<file path="config.mk">
export PLATFORM = ihp-sg13g2
export DESIGN_NAME = rr_grant_sequencer
export DESIGN_NICKNAME = d
export VERILOG_FILES = /design/src/rtl/rr_grant_sequencer_pkg.sv /design/src/rtl/rr_grant_sequencer_pick8.sv /design/src/rtl/rr_grant_sequencer.sv
export SDC_FILE = /design/constraint.sdc
export NUM_CORES = 1
export LEC_CHECK = 0
export BUFFER_PORTS_ARGS = -buffer_cell sg13g2_buf_2
export CAP_MARGIN = 15
export CORE_MARGIN = 25
export CORE_UTILIZATION = 40
export CTS_CLUSTER_SIZE = 4
export DETAILED_ROUTE_END_ITERATION = 10
export GPL_ROUTABILITY_DRIVEN = 0
export PLACE_DENSITY_LB_ADDON = 0.08
export SYNTH_ARGS = -nofsm -noshare
export SYNTH_HDL_FRONTEND = slang
export SYNTH_SLANG_ARGS = --single-unit
</file>
<file path="constraint.sdc">
create_clock -name clk -period 2.4 [get_ports clk]
set_clock_uncertainty 0.2 [all_clocks]
set_input_delay 0.36 -clock clk [delete_from_list [all_inputs] [get_ports clk]]
set_output_delay 0.36 -clock clk [all_outputs]
set_load 0.01 [all_outputs]
</file>
<file path="src/rtl/rr_grant_sequencer_pkg.sv">
// Shared definitions for the round-robin grant sequencer.
//   NREQ     : number of requesters
//   IDX_W    : width of a requester index
//   ST_IDLE  : FSM state, no grant outstanding
//   ST_GRANT : FSM state, a grant is held by gnt_idx
package rr_grant_sequencer_pkg;

    localparam int NREQ  = 8;
    localparam int IDX_W = 3;

    localparam logic [0:0] ST_IDLE  = 1'b0;
    localparam logic [0:0] ST_GRANT = 1'b1;

endpackage

</file>
<file path="src/rtl/rr_grant_sequencer_pick8.sv">
// Combinational round-robin pick for eight requesters.
//   req : input  request vector
//   ptr : input  highest-priority index
//   idx : output first requester at or after ptr (mod NREQ)
//   any : output at least one request is set
module rr_pick8
    import rr_grant_sequencer_pkg::*;
(
    input  logic [NREQ-1:0]  req,
    input  logic [IDX_W-1:0] ptr,
    output logic [IDX_W-1:0] idx,
    output logic             any
);

    logic [NREQ-1:0]  rot;
    logic [IDX_W-1:0] off;

    // Rotate right by ptr so that bit 0 of rot is the highest-priority client;
    // the 3-bit index sum wraps naturally modulo 8.
    always_comb begin
        rot = '0;
        for (int i = 0; i < NREQ; i++) begin
            rot[i] = req[IDX_W'(i) + ptr];
        end
    end

    // Lowest set bit of the rotated vector wins.
    always_comb begin
        off = '0;
        for (int i = NREQ - 1; i >= 0; i--) begin
            if (rot[i]) begin
                off = IDX_W'(i);
            end
        end
    end

    assign any = |req;
    assign idx = off + ptr;

endmodule

</file>
<file path="src/rtl/rr_grant_sequencer.sv">
// Eight-requester round-robin arbiter with registered grant index/valid and
// an optional hold timeout.
//   clk       : input  clock, rising edge
//   rst_n     : input  synchronous active-low reset
//   req       : input  request vector, bit i = client i
//   done      : input  owner releases the grant
//   gnt_idx   : output registered granted index (held while gnt_valid=0)
//   gnt_valid : output gnt_idx is a live grant
//   timeout   : output one-cycle pulse on a MAX_HOLD forced release
module rr_grant_sequencer
    import rr_grant_sequencer_pkg::*;
#(
    parameter int MAX_HOLD = 0,
    parameter int CNT_W    = 8
) (
    input  logic             clk,
    input  logic             rst_n,
    input  logic [NREQ-1:0]  req,
    input  logic             done,
    output logic [IDX_W-1:0] gnt_idx,
    output logic             gnt_valid,
    output logic             timeout
);

    localparam bit              HOLD_EN   = (MAX_HOLD != 0);
    localparam logic [CNT_W-1:0] HOLD_LAST = HOLD_EN ? CNT_W'(MAX_HOLD - 1) : '0;
    localparam logic [CNT_W-1:0] CNT_MAX   = '1;

    logic [0:0]       state;
    logic [IDX_W-1:0] ptr;
    logic [CNT_W-1:0] cnt;
    logic [IDX_W-1:0] pick_idx;
    logic             pick_any;
    logic             own;
    logic             hold_hit;
    logic             rel;

    rr_pick8 u_pick (
        .req (req),
        .ptr (ptr),
        .idx (pick_idx),
        .any (pick_any)
    );

    // cnt counts grant cycles already completed, so reaching MAX_HOLD-1
    // means the current cycle is the last one allowed.
    assign own      = req[gnt_idx];
    assign hold_hit = HOLD_EN && (cnt == HOLD_LAST);
    assign rel      = done || !own || hold_hit;

    always_ff @(posedge clk) begin
        if (!rst_n) begin
            state     <= ST_IDLE;
            ptr       <= '0;
            gnt_idx   <= '0;
            gnt_valid <= 1'b0;
            timeout   <= 1'b0;
            cnt       <= '0;
        end else begin
            timeout <= 1'b0;
            case (state)
                ST_IDLE: begin
                    if (pick_any) begin
                        gnt_idx   <= pick_idx;
                        gnt_valid <= 1'b1;
                        cnt       <= '0;
                        state     <= ST_GRANT;
                    end
                end
                ST_GRANT: begin
                    if (rel) begin
                        gnt_valid <= 1'b0;
                        ptr       <= gnt_idx + IDX_W'(1);
                        state     <= ST_IDLE;
                        // Only a pure hold expiry counts as a timeout; an
                        // owner that let go on the same cycle did not.
                        timeout   <= hold_hit && !done && own;
                    end else if (cnt != CNT_MAX) begin
                        cnt <= cnt + CNT_W'(1);
                    end
                end
                default: state <= ST_IDLE;
            endcase
        end
    end

endmodule

</file>
<file path="ihp-sg13g2_excerpts/config.mk">
# From ihp-sg13g2/config.mk (excerpt)
# A value set with ?= is a default, which the design's own settings replace.
export DONT_USE_CELLS += \
sg13g2_lgcp_1 \
sg13g2_sighold \
sg13g2_slgcp_1 \
sg13g2_dfrbp_2
export IO_PLACER_V ?= Metal2
export IO_PLACER_H ?= Metal3
export MIN_ROUTING_LAYER    ?= Metal2
export MAX_ROUTING_LAYER    ?= Metal5
</file>
<file path="ihp-sg13g2_excerpts/tech.lef">
# From ihp-sg13g2/lef/sg13g2_tech.lef (excerpt)
LAYER Metal2
  TYPE ROUTING ;
  DIRECTION VERTICAL ;
  PITCH 0.48 ;
  WIDTH 0.20 ;
END Metal2
LAYER Metal3
  TYPE ROUTING ;
  DIRECTION HORIZONTAL ;
  PITCH 0.42 ;
  WIDTH 0.20 ;
END Metal3
LAYER Metal4
  TYPE ROUTING ;
  DIRECTION VERTICAL ;
  PITCH 0.48 ;
  WIDTH 0.20 ;
END Metal4
LAYER Metal5
  TYPE ROUTING ;
  DIRECTION HORIZONTAL ;
  PITCH 0.42 ;
  WIDTH 0.20 ;
END Metal5
# From ihp-sg13g2/lef/sg13g2_stdcell.lef (excerpt)
SITE CoreSite
  CLASS CORE ;
  SIZE 0.48 BY 3.78 ;
END CoreSite
</file>
<file path="ihp-sg13g2_excerpts/setRC.tcl">
# From ihp-sg13g2/setRC.tcl (excerpt)
# kohm/um and pF/um, for estimates until the routed wires are extracted.
set_layer_rc -layer Metal2 -resistance 2.53519E-03 -capacitance 1.69121E-04
set_layer_rc -layer Metal3 -resistance 1.54329E-03 -capacitance 1.82832E-04
set_layer_rc -layer Metal4 -resistance 6.31424E-04 -capacitance 1.66454E-04
set_layer_rc -layer Metal5 -resistance 6.84051E-04 -capacitance 8.57431E-05
set_wire_rc -signal -resistance 2.07259E-03 -capacitance 1.73072E-04
set_wire_rc -clock -resistance 2.48603E-03 -capacitance 1.44812E-04
</file>
<file path="ihp-sg13g2_excerpts/cells.lib">
/* Excerpt of the cell library that the flow read, with its values unchanged. It holds, for a
   selection of cell families, the type with the most total area after synthesis of run 1. Some
   cells of the worst setup path after synthesis of run 1 are included. Some of that path's arcs
   have their delay table, with only the index points near the path's slews and loads. Where several
   tables fit an arc's edges, the slowest sets its delay; tables that set no delay on this path are
   left out. Further tables are examples, with their first few index points only. Other cells,
   attributes and tables are omitted. */
/* ihp-sg13g2/lib/sg13g2_stdcell_typ_1p20V_25C.lib */
library (sg13g2_stdcell_typ_1p20V_25C) {
  delay_model : table_lookup;
  capacitive_load_unit (1,pf);
  leakage_power_unit : "1pW";
  time_unit : "1ns";
  voltage_unit : "1V";
  input_threshold_pct_fall : 50;
  input_threshold_pct_rise : 50;
  nom_temperature : 25;
  nom_voltage : 1.2;
  output_threshold_pct_fall : 50;
  output_threshold_pct_rise : 50;
  slew_lower_threshold_pct_fall : 20;
  slew_lower_threshold_pct_rise : 20;
  slew_upper_threshold_pct_fall : 80;
  slew_upper_threshold_pct_rise : 80;
  operating_conditions (sg13g2_stdcell_typ_1p20V_25C) {
    process : 1;
    temperature : 25;
    voltage : 1.2;
  }
  power_lut_template (POWER_7x7ds1) {
    variable_1 : input_transition_time;
    variable_2 : total_output_net_capacitance;
  }
  lu_table_template (TIMING_DELAY_7x7ds1) {
    variable_1 : input_net_transition;
    variable_2 : total_output_net_capacitance;
  }
  power_lut_template (passive_POWER_7x1ds1) {
    variable_1 : input_transition_time;
  }
  cell (sg13g2_a22oi_1) {
    area : 10.8486;
    pin (Y) {
      direction : "output";
      function : "!((A1*A2)+(B1*B2))";
      timing () {
        related_pin : "B2";
        timing_sense : negative_unate;
        timing_type : combinational;
        when : "(A1 * !A2)";
        cell_fall (TIMING_DELAY_7x7ds1) {
          index_1 ("0.0186, 0.0966");
          index_2 ("0.001, 0.0234, 0.039");
          values ( \
            "0.0346027, 0.128508, 0.192537", \
            "0.0598503, 0.170419, 0.23514" \
          );
        }
      }
    }
    pin (A1) {
      direction : "input";
      capacitance : 0.00310361;
    }
    pin (A2) {
      direction : "input";
      capacitance : 0.00309569;
    }
    pin (B1) {
      direction : "input";
      capacitance : 0.00303787;
    }
    pin (B2) {
      direction : "input";
      capacitance : 0.00301539;
    }
  }
  cell (sg13g2_and4_1) {
    area : 14.5152;
    pin (X) {
      direction : "output";
      function : "(A*B*C*D)";
      timing () {
        related_pin : "C";
        timing_sense : positive_unate;
        timing_type : combinational;
        cell_rise (TIMING_DELAY_7x7ds1) {
          index_1 ("0.0186, 0.0966");
          index_2 ("0.001, 0.0234");
          values ( \
            "0.135677, 0.218892", \
            "0.163985, 0.247489" \
          );
        }
      }
    }
    pin (A) {
      direction : "input";
      capacitance : 0.00236977;
    }
    pin (B) {
      direction : "input";
      capacitance : 0.00249579;
    }
    pin (C) {
      direction : "input";
      capacitance : 0.00249119;
    }
    pin (D) {
      direction : "input";
      capacitance : 0.00249915;
    }
  }
  cell (sg13g2_buf_8) {
    area : 23.5872;
    cell_leakage_power : 692.69;
    pin (X) {
      direction : "output";
      function : "A";
    }
    pin (A) {
      direction : "input";
      capacitance : 0.00856578;
    }
  }
  cell (sg13g2_dfrbpq_1) {
    area : 48.9888;
    cell_leakage_power : 510.516;
    pin (Q) {
      direction : "output";
      function : "IQ";
    }
    pin (CLK) {
      direction : "input";
      capacitance : 0.00276968;
      internal_power () {
        rise_power (passive_POWER_7x1ds1) {
          index_1 ("0.0186, 0.0966, 0.174");
          values ( \
            "0.0110468, 0.0106605, 0.0106869" \
          );
        }
      }
    }
    pin (D) {
      direction : "input";
      capacitance : 0.00141962;
    }
    pin (RESET_B) {
      direction : "input";
      capacitance : 0.00508666;
    }
    ff (IQ,IQN) {
      clear : "RESET_B'";
      clocked_on : "CLK";
      next_state : "D";
    }
  }
  cell (sg13g2_mux4_1) {
    area : 38.1024;
    cell_leakage_power : 464.975;
    pin (X) {
      direction : "output";
      function : "(A0*(!S0*!S1))+(A1*(S0*!S1))+(A2*(!S0*S1))+(A3*(S0*S1))";
      timing () {
        related_pin : "A3";
        timing_sense : positive_unate;
        timing_type : combinational;
        cell_fall (TIMING_DELAY_7x7ds1) {
          index_1 ("0.0186, 0.0966, 0.174");
          index_2 ("0.001, 0.0234");
          values ( \
            "0.171646, 0.252591", \
            "0.202228, 0.283032", \
            "0.227146, 0.308496" \
          );
        }
      }
      internal_power () {
        related_pin : "S1";
        rise_power (POWER_7x7ds1) {
          index_1 ("0.0186, 0.0966, 0.174");
          index_2 ("0.001, 0.0234");
          values ( \
            "0.00743647, 0.00773567", \
            "0.00772987, 0.00809227", \
            "0.00800182, 0.00827592" \
          );
        }
      }
    }
    pin (A0) {
      direction : "input";
      capacitance : 0.0027824;
    }
    pin (A1) {
      direction : "input";
      capacitance : 0.00275974;
    }
    pin (A2) {
      direction : "input";
      capacitance : 0.00278105;
    }
    pin (A3) {
      direction : "input";
      capacitance : 0.00284281;
    }
    pin (S0) {
      direction : "input";
      capacitance : 0.00824878;
    }
    pin (S1) {
      direction : "input";
      capacitance : 0.00501805;
    }
  }
  cell (sg13g2_nor4_2) {
    area : 21.7728;
    pin (Y) {
      direction : "output";
      function : "!(A+B+C+D)";
      timing () {
        related_pin : "A";
        timing_sense : negative_unate;
        timing_type : combinational;
        cell_rise (TIMING_DELAY_7x7ds1) {
          index_1 ("0.0186, 0.0966");
          index_2 ("0.001, 0.0468");
          values ( \
            "0.111204, 0.386114", \
            "0.13666, 0.41212" \
          );
        }
      }
    }
    pin (A) {
      direction : "input";
      capacitance : 0.00575888;
    }
    pin (B) {
      direction : "input";
      capacitance : 0.00571716;
    }
    pin (C) {
      direction : "input";
      capacitance : 0.00567206;
    }
    pin (D) {
      direction : "input";
      capacitance : 0.00553397;
    }
  }
  cell (sg13g2_or2_1) {
    area : 9.072;
    pin (X) {
      direction : "output";
      function : "(A+B)";
      timing () {
        related_pin : "A";
        timing_sense : positive_unate;
        timing_type : combinational;
        cell_fall (TIMING_DELAY_7x7ds1) {
          index_1 ("0.0186, 0.0966, 0.174");
          index_2 ("0.001, 0.0234, 0.039");
          values ( \
            "0.0927283, 0.157376, 0.193404", \
            "0.122088, 0.187558, 0.223618", \
            "0.142595, 0.209748, 0.246085" \
          );
        }
      }
    }
    pin (A) {
      direction : "input";
      capacitance : 0.00246875;
    }
    pin (B) {
      direction : "input";
      capacitance : 0.00229712;
    }
  }
}
</file>
== The excerpt's cells in the synthesized netlist of run 1 ==
{| class="wikitable"
|+ Instances and area
! cell type !! number !! total area (um^2)
|-
| dfrbpq_1 || 8 || 391.9
|-
| mux4_1 || 10 || 381.0
|-
| buf_8 || 4 || 94.3
|-
| or2_1 || 3 || 27.2
|-
| nor4_2 || 1 || 21.8
|-
| a22oi_1 || 2 || 21.7
|-
| and4_1 || 1 || 14.5
|-
| other types (27) || 93 || 1,017.9
|-
| total || 122 || 1,970.4
|}

== Cell delays on the worst setup path before layout of run 1 ==
OpenSTA, ideal clock, no wires.

* Path kind: in2reg
* Input arrival: 0.3600 ns

{| class="wikitable"
|+ Arc by arc
! cell type !! arc !! transitions !! input transition (ns) !! output load (pF) !! arc delay (ns)
|-
| mux4_1 || A3 to X || fall to fall || 0.0000 || 0.0139 || 0.2111
|-
| mux2_2 || A0 to X || fall to fall || 0.0719 || 0.0117 || 0.1607
|-
| or2_1 || A to X || fall to fall || 0.0501 || 0.0086 || 0.1266
|-
| nor4_2 || A to Y || fall to rise || 0.0445 || 0.0031 || 0.1321
|-
| a22oi_1 || B2 to Y || rise to fall || 0.0914 || 0.0139 || 0.1210
|-
| nor3_2 || B to Y || fall to rise || 0.1111 || 0.0060 || 0.1152
|-
| or4_1 || C to X || rise to rise || 0.0831 || 0.0025 || 0.1006
|-
| and4_1 || C to X || rise to rise || 0.0250 || 0.0014 || 0.1395
|}

* Arrival: 1.4669 ns
* Data required time: 2.0801 ns
* Path slack: 0.6132 ns

==> results.cfg, run 1 <==
[min_path]
min_delay_endpoint = gnt_valid
min-delay-start = gnt_valid
timing.hold.worst.class = flop to flop
min_path_cells = 2

[status]
status = completed

[critical_path]
worst_path_dominant_cell_family = simple AND/OR/NAND/NOR gates
worst-setup-path-type = flop to flop
critPathRequiredTime_ns = 2.25
cp.arrival_ns = 1.94
cp_max_fo = 8
timing.rr.end = gnt_idx[2]
timing.rr.start = ptr[0]
crit_cells = 9
worstRegToRegCells = 9
ff2ff_setup_slack_ns = 0.31
max_stage_delay_ns = 0.35
worst-path-buf-inv = 1
critPathSlowestCell = dfrbpq_1
setup.worst_path.start_class = flop
crit_end_element = flop
crit_chain = buf_2, mux4_1, mux2_1, nor2b_1, a221oi_1, nand3b_1, a21oi_1, or4_1, and4_1

[clock_network]
clkSlewWorstSetupHoldPaths_ns = 0.04
clk-insertion-delay-late_ns = 0.16
post_cts_resized = 0
cts-buffers-inserted = 3
cts.sinks = 8
cts_max_level = 1
cts_tree = built
ctsLongestPathBuffers = 2
hold_buffers = 0
clockRootBuffer = buf_4
cts_setup_buffers = 0

[cells_and_area]
area_growth_pct = 5.71
antenna_cells = 0
num-nets-final = 158
drive_gt1_share_pct = 20.0
design_area_um2 = 2080

[placement]
place.detailed.hpwl_um = 3210
port_buffers = 14
postPlaceCellArea_um2 = 2040

[timing]
final_hold_viol_count = 0
worst_pin_slew_ns = 0.268
post-route-period-util_pct = 87.0
timing_max_transition_violations_final = 0
whs_ns = 0.121
timing.final.crit_period_ns = 2.09
grt_setup_unrepaired = no
timing.slew.headroom_pct = 89.3
achievable-frequency_ghz = 0.479
final_setup_violation_count = 0
finalSetupTns_ns = 0
fanout_violations = 0

[global_route]
number_of_antenna_violations_at_the_first_check_in_global_routing = 0
largest_net_degree_at_the_start_of_global_routing = 9
first_global_vias = 1038
grt_first_pass_wirelength_um = 6490
track_usage_pct = 3.96
global_route.overflow_total = 0

[synthesis]
synth-warning-count = 1
part_of_the_yosys_area_used_for_sequential_elements_pct = 19.9
netlist-cell-type-count = 34
post_synth_inst_count = 122
synth-main-ff-cell = dfrbpq_1
synthesis.area_per_instance_um2 = 16.2
yosys_register_bits = 8
netlist_area_um2 = 1970

[drt]
drt_drc_violations_left = 0
route.final.wire_length_um = 3960
routed-via-count = 974
detail_route.first_pass.iterations = 4
avgViaCountPerCell = 6.72
drt_first_iter_violations = 67
post_drt_wl_per_cell_um = 27.3
route.antenna.remaining_nets = 0

[job]
cap_violations = 0

[die]
floorplan.tapcells = 0
fp.dieArea_um2 = 14400
design.core.area_um2 = 4740
die-width_um = 120
boundaryPins = 16
chipHeight_um = 120
core.rowCount = 18
initial_utilization_pct = 41.6

[power]
power.density_cell_area_nw_per_um2 = 272
fin_total_pwr_mw = 0.566
max-vdd-ir-drop_v = 0.00315
leakage_nw = 173
-- registers in the layout, indices dropped and copies added (netlist names) --
register / count
gnt_idx: 3
gnt_valid: 1
ptr: 3
state: 1
-- how the worst max path moves through the flow --
stage / startpoint / endpoint
2_1_floorplan: req[7] / gnt_idx[2]
3_3_place_gp: req[6] / gnt_idx[2]
3_5_place_dp: req[6] / gnt_idx[2]
4_1_cts: ptr[0] / gnt_idx[2]
5_1_grt: ptr[0] / gnt_idx[2]
6_report: ptr[0] / gnt_idx[2]
-- through the flow --
| step | setup WS, ns | util, % | cells |
|---|---|---|---|
| 6_report | 0.312 | 44.0 | 145 |
| 5_1_grt | 0.206 | 44.0 | 145 |
| 4_1_cts | 0.345 | 44.0 | 145 |
| 3_5_place_dp | 0.323 | 43.1 | 142 |
| 3_3_place_gp | 0.339 | 43.1 | 142 |
| 2_1_floorplan | 0.613 | - | 129 |
-- area by class of cell --
type / count / area (um^2)
fillers: 301 / 2650
multi-input cells: 100 / 1380
flip-flops and latches: 8 / 392
repair buffers: 20 / 172
tie cells: 9 / 65.3
clock buffers: 3 / 43.5
inverters: 5 / 29.0
-- placed cells by master (no fill, tap or decap), types with 2 or more instances in the layout --
cell      Yosys  routed
nand2_1       8       8
buf_4         0       3
nor2_1       11      11
buf_2         0      15
buf_1         2       5
or4_1         2       2
a21oi_1       7       7
a22oi_1       2       2
o21ai_1       6       6
or2_1         3       3
xnor2_1       5       5
nand3b_1      2       2
dfrbpq_1      8       8
inv_1         4       4
nor4_1        6       6
tiehi         1       8
mux4_1       10      10
mux2_1        3       3
nor3_1        3       3
nand2b_1      6       6
and2_1        8       8
mux2_2        7       7
a221oi_1      2       2
-- logic make-up after synthesis --
logic type,Yosys count,synth area share [%]
mux,20,29.2
simple gates,56,27.3
xor+xnor,6,4.42
flops,8,19.9
compound gates,18,9.20
buf+inv,12,9.30
other cells,2,0.737
-- synthesized netlist by cell type, drive strengths merged, types with 6 or more instances --
| master | instances | share of area, % |
|---|---|---|
| buf | 7 | 7.8 |
| dfrbpq | 8 | 20 |
| mux2 | 10 | 9.9 |
| nand2 | 8 | 2.9 |
| and2 | 8 | 3.7 |
| a21oi | 7 | 3.2 |
| o21ai | 6 | 2.8 |
| mux4 | 10 | 19 |
| nor2 | 11 | 4.1 |
| nand2b | 6 | 2.8 |
| nor4 | 7 | 4.4 |
-- tightest hold or removal path, cell delays in order, from the launching register on --
cell and delay (ns):
dfrbpq_1 0.18, nor2_1 0.07, nor2_1 0.04
-- where the power goes --
part / internal [mW] / total (mW) / switching, mW
Combinational: 0.144 / 0.257 / 0.112
Sequential: 0.207 / 0.232 / 0.0256
Clock: 0.0457 / 0.0775 / 0.0317
Total: 0.397 / 0.566 / 0.170
-- layer usage --
metal | routed length (um) | GRT usage, % | share of wire [%] | vias to the layer above
Metal4 | 72 | 0 | 1.8 | 0
Metal5 | 0 | 0 | 0 | -
Metal1 | - | - | - | 502
Metal2 | 2250 | 10.7 | 57 | 453
Metal3 | 1630 | 5.70 | 41 | 19
(Power assumes the default switching activity.)
==> inputs of run 2 (changes only) <==
CORE_UTILIZATION = 45   (was 40)
PLACE_DENSITY = 0.66   (was unset)
PLACE_DENSITY_LB_ADDON = unset   (was 0.08)
==> results.cfg, run 2 (synthesized netlist as in run 1, its figures left out) <==
[cells_and_area]
num-nets-final = 157
antenna_cells = 0
layout_commonest_cell = buf_2
largest_registers_in_the_final_layout = gnt_idx: 3 flops, ptr: 3 flops
drive_gt1_share_pct = 20.8
design_area_um2 = 2080
area_growth_pct = 5.34
most-common-layout-cells = buf_2, nor2_1, mux4_1

[timing]
post-route-period-util_pct = 87.1
timing.final.crit_period_ns = 2.09
timing.slew.headroom_pct = 89.8
grt_setup_unrepaired = no
timing_max_transition_violations_final = 0
final_hold_viol_count = 0
final_critical_path_setup_slack_ns = 0.310
fanout_violations = 0
achievable-frequency_ghz = 0.478
final_setup_violation_count = 0
worst_pin_slew_ns = 0.256
finalSetupTns_ns = 0

[drt]
drt_first_iter_violations = 48
drt_drc_violations_left = 0
route.antenna.remaining_nets = 0
route.final.wire_length_um = 3610
routed-via-count = 942
avgViaCountPerCell = 6.54
post_drt_wl_per_cell_um = 25.0
detail_route.first_pass.iterations = 4

[placement]
port_buffers = 14
setup_ws_pre_cts_ns = 0.337
place.detailed.hpwl_um = 2890
postPlaceCellArea_um2 = 2050

[critical_path]
critical_path.most_common_cell = or4_1
crit_chain = buf_8, buf_2, mux2_2, nor4_1, or4_1, a221oi_1, nand3b_1, a21oi_1, or4_1, and4_1
worst_path_dominant_cell_family = simple AND/OR/NAND/NOR gates
setup.worst_path.start_class = flop
crit_end_element = flop
critPathSlowestCell = dfrbpq_1
critPathRequiredTime_ns = 2.24
cp_max_fo = 8
max_stage_delay_ns = 0.35
cp.arrival_ns = 1.93
worst-setup-path-type = flop to flop
worst-path-buf-inv = 2

[clock_network]
hold_buffers = 0
cts_setup_buffers = 0
clk-insertion-delay-late_ns = 0.15
cts_tree = built
clockRootBuffer = buf_2
cts.sinks = 8
ctsLongestPathBuffers = 2
post_cts_resized = 0
clkSlewWorstSetupHoldPaths_ns = 0.05
cts-buffers-inserted = 3
cts_max_level = 1

[job]
cap_violations = 0

[die]
chipHeight_um = 116
design.core.area_um2 = 4190
floorplan.tapcells = 0
die-width_um = 116
boundaryPins = 16
fp.dieArea_um2 = 13500
core.rowCount = 17
initial_utilization_pct = 47.0

[global_route]
grt_first_pass_wirelength_um = 5890
global_route.overflow_total = 0
first_global_vias = 1001
number_of_antenna_violations_at_the_first_check_in_global_routing = 0
largest_net_degree_at_the_start_of_global_routing = 9
track_usage_pct = 3.72

[power]
leakage_nw = 140
fin_total_pwr_mw = 0.540
max-vdd-ir-drop_v = 0.00247
power.density_cell_area_nw_per_um2 = 260

[min_path]
timing.hold.worst.class = flop to flop

[status]
status = completed
[run 2: worst paths after layout]
path	slack (ns)	to	from	depth (start not counted)
hold reg to reg	0.11	gnt_valid	gnt_valid	2
setup / recovery	0.31	gnt_idx[2]	ptr[0]	10
hold / removal	0.11	gnt_valid	gnt_valid	2
setup reg to reg	0.31	gnt_idx[2]	ptr[0]	10
[run 2: report_power, final]
| part | switching (mW) | internal [mW] | total [mW] |
|---|---|---|---|
| combinational | 0.109 | 0.147 | 0.256 |
| clock | 0.0285 | 0.0247 | 0.0533 |
| sequential | 0.0248 | 0.206 | 0.231 |
| total | 0.163 | 0.378 | 0.540 |
[run 2: worst register-to-register path, stage by stage (launching register included)]
cell and delay [ns]:
dfrbpq_1 0.35, buf_8 0.15, buf_2 0.13, mux2_2 0.15
nor4_1 0.04, or4_1 0.23, a221oi_1 0.20, nand3b_1 0.12
a21oi_1 0.09, or4_1 0.22, and4_1 0.09
[run 2: metal layers]
layer / vias to the layer above / GRT usage (%) / wire, um
Metal1: 501 / - / -
Metal4: 0 / 0.102 / 46
Metal5: - / 0 / 0
Metal3: 12 / 5.25 / 1350
Metal2: 429 / 10.1 / 2210
[run 2: layout make-up]
class,instances,area [um^2]
flip-flops and latches,8,392
fillers,261,2120
clock buffers,3,27.2
multi-input cells,100,1380
inverters,5,29.0
tie cells,9,65.3
repair buffers,19,181
[run 2: through the flow]
stage               hold slack, ns  cells  utilization (%)
floorplan                   0.0915    129                -
global route                 0.138    144             49.5
detailed placement          0.0974    141             48.8
global placement            0.0947    141             48.8
CTS                          0.114    144             49.5
finish                       0.114    144             49.5
==> inputs of run 3 (changes only) <==
CELL_PAD_IN_SITES_DETAIL_PLACEMENT = 1   (was unset)
CELL_PAD_IN_SITES_GLOBAL_PLACEMENT = 1   (was unset)
CORE_UTILIZATION = 43   (was 45)
PLACE_DENSITY = 0.79   (was 0.66)
clock period = 1.8 ns   (was 2.4 ns; I/O delays follow)
==> results.cfg, run 3 (synthesized netlist as in run 1, its figures left out) <==
[cells_and_area]
most-common-layout-cells = buf_1, buf_2, mux4_1, nor2_1
largest_registers_in_the_final_layout = gnt_idx: 3 flops, ptr: 3 flops
antenna_cells = 0
area_growth_pct = 24.9
num-nets-final = 202
layout_commonest_cell = buf_1
final_core_utilization_pct = 57.0
drive_gt1_share_pct = 21.7

[drt]
drt_first_iter_violations = 105
post_drt_wl_per_cell_um = 26.5
route.final.wire_length_um = 5010
detail_route.first_pass.iterations = 4
routed-via-count = 1148
drt_drc_violations_left = 0
route.antenna.remaining_nets = 0
avgViaCountPerCell = 6.07

[clock_network]
cts-buffers-inserted = 3
cts_max_level = 1
cts.sinks = 8
hold_buffers = 0
clockRootBuffer = buf_2
clk-insertion-delay-late_ns = 0.16
ctsLongestPathBuffers = 2
clkSlewWorstSetupHoldPaths_ns = 0.06
cts_tree = built

[min_path]
timing.hold.worst.class = flop to flop
min-delay-start = gnt_valid
min_delay_endpoint = gnt_valid
min_path_cells = 2

[critical_path]
cp_max_fo = 5
worst-setup-path-type = flop to flop
setup.worst_path.start_class = flop
timing.rr.start = ptr[0]
critPathRequiredTime_ns = 1.63
worstRegToRegCells = 10
crit_end_element = flop
ff2ff_setup_slack_ns = -0.09
timing.rr.end = gnt_idx[1]
cp.arrival_ns = 1.72

[power]
max-vdd-ir-drop_v = 0.00288
internal_power_mw = 0.551
swShare_pct = 32.5
netSwitchingPower_mw = 0.265
power.density_cell_area_nw_per_um2 = 332
p_comb_share_pct = 53.4
leakage_nw = 104
clock_power_share_pct = 9.3
share_of_total_power_in_sequential_cells_pct = 37.3
fin_total_pwr_mw = 0.816

[timing]
final_hold_viol_count = 0
fanout_violations = 0
grt_setup_unrepaired = yes
timing_max_transition_violations_final = 0
timing.final.crit_period_ns = 1.89
worst_pin_slew_ns = 0.283
post-route-period-util_pct = 105
achievable-frequency_ghz = 0.529
final_critical_path_setup_slack_ns = -0.0889
finalSetupTns_ns = -0.170
final_setup_violation_count = 3
timing.slew.headroom_pct = 88.7

[die]
die-width_um = 118
design.core.area_um2 = 4320
boundaryPins = 16
initial_utilization_pct = 45.6
chipHeight_um = 118
core.rowCount = 17
floorplan.tapcells = 0
fp.dieArea_um2 = 13900

[global_route]
grt_first_pass_wirelength_um = 8380
first_global_vias = 1258
track_usage_pct = 5.31
number_of_antenna_violations_at_the_first_check_in_global_routing = 0
largest_net_degree_at_the_start_of_global_routing = 9
global_route.overflow_total = 0

[job]
cap_violations = 0

[status]
status = complete, but fails checks
failed_checks = setup timing

[placement]
port_buffers = 14
place.detailed.hpwl_um = 3800
run 3: cell count changes in the layout (fill, tap and decap cells not counted), sizes merged:
cell / before / now
buf: 22 / 67
run 3: cell type report:
cell class              count  area, um^2
multi-input cells         100        1410
inverters                   5        29.0
flip-flops and latches      8         396
fillers                   328        1860
tie cells                   9        65.3
repair buffers             64         532
clock buffers               3        27.2
run 3: stage by stage:
stage | hold WS, ns | instance area (um^2) | instances | setup slack (ns)
after floorplan | 0.0915 | 2020 | 129 | 0.0382
after global placement | 0.0998 | 2330 | 179 | -0.0444
after detailed placement | 0.110 | 2330 | 179 | -0.102
after CTS | 0.123 | 2450 | 188 | -0.0287
after global routing | 0.136 | 2460 | 189 | -0.175
final | 0.121 | 2460 | 189 | -0.0889
run 3: worst max path at each step:
stage | startpoint | to | depth (start not counted)
3_3_place_gp | req[6] | gnt_idx[2] | 10
5_1_grt | ptr[0] | gnt_idx[1] | 10
6_report | ptr[0] | gnt_idx[1] | 10
4_1_cts | ptr[0] | gnt_idx[2] | 10
2_1_floorplan | ptr[0] | gnt_idx[2] | 9
3_5_place_dp | req[6] | gnt_idx[2] | 9
run 3: repair_timing:
item / CTS / global route
gates resized for setup: 10 / 0
hold endpoints to repair: 0 / 0
pin swaps: 10 / 5
setup endpoints to repair: 3 / 3
setup buffers: 6 / 1
run 3: power by group through the flow:
stage | Combinational [mW] | Clock [mW] | Sequential (mW)
2_1_floorplan | 0.308 | 0 | 0.296
3_3_place_gp | 0.382 | 0 | 0.305
3_5_place_dp | 0.397 | 0 | 0.306
4_1_cts | 0.425 | 0.0755 | 0.304
5_1_grt | 0.475 | 0.0816 | 0.308
6_report | 0.436 | 0.0757 | 0.304
run 3: worst max-delay path, stage by stage (launching register included):
cell and delay, ns:
dfrbpq_2 0.22, buf_8 0.09, mux4_1 0.27, mux2_2 0.16, or2_1 0.13, nor4_2 0.12
a22oi_1 0.15, buf_1 0.11, xnor2_1 0.11, xnor2_1 0.11, o21ai_1 0.09
run 3: routing by layer:
metal / global-route usage [%] / wire length, um
Metal2: 14.9 / 2990
Metal3: 7.22 / 1920
Metal4: 0 / 103
Metal5: 0 / 0
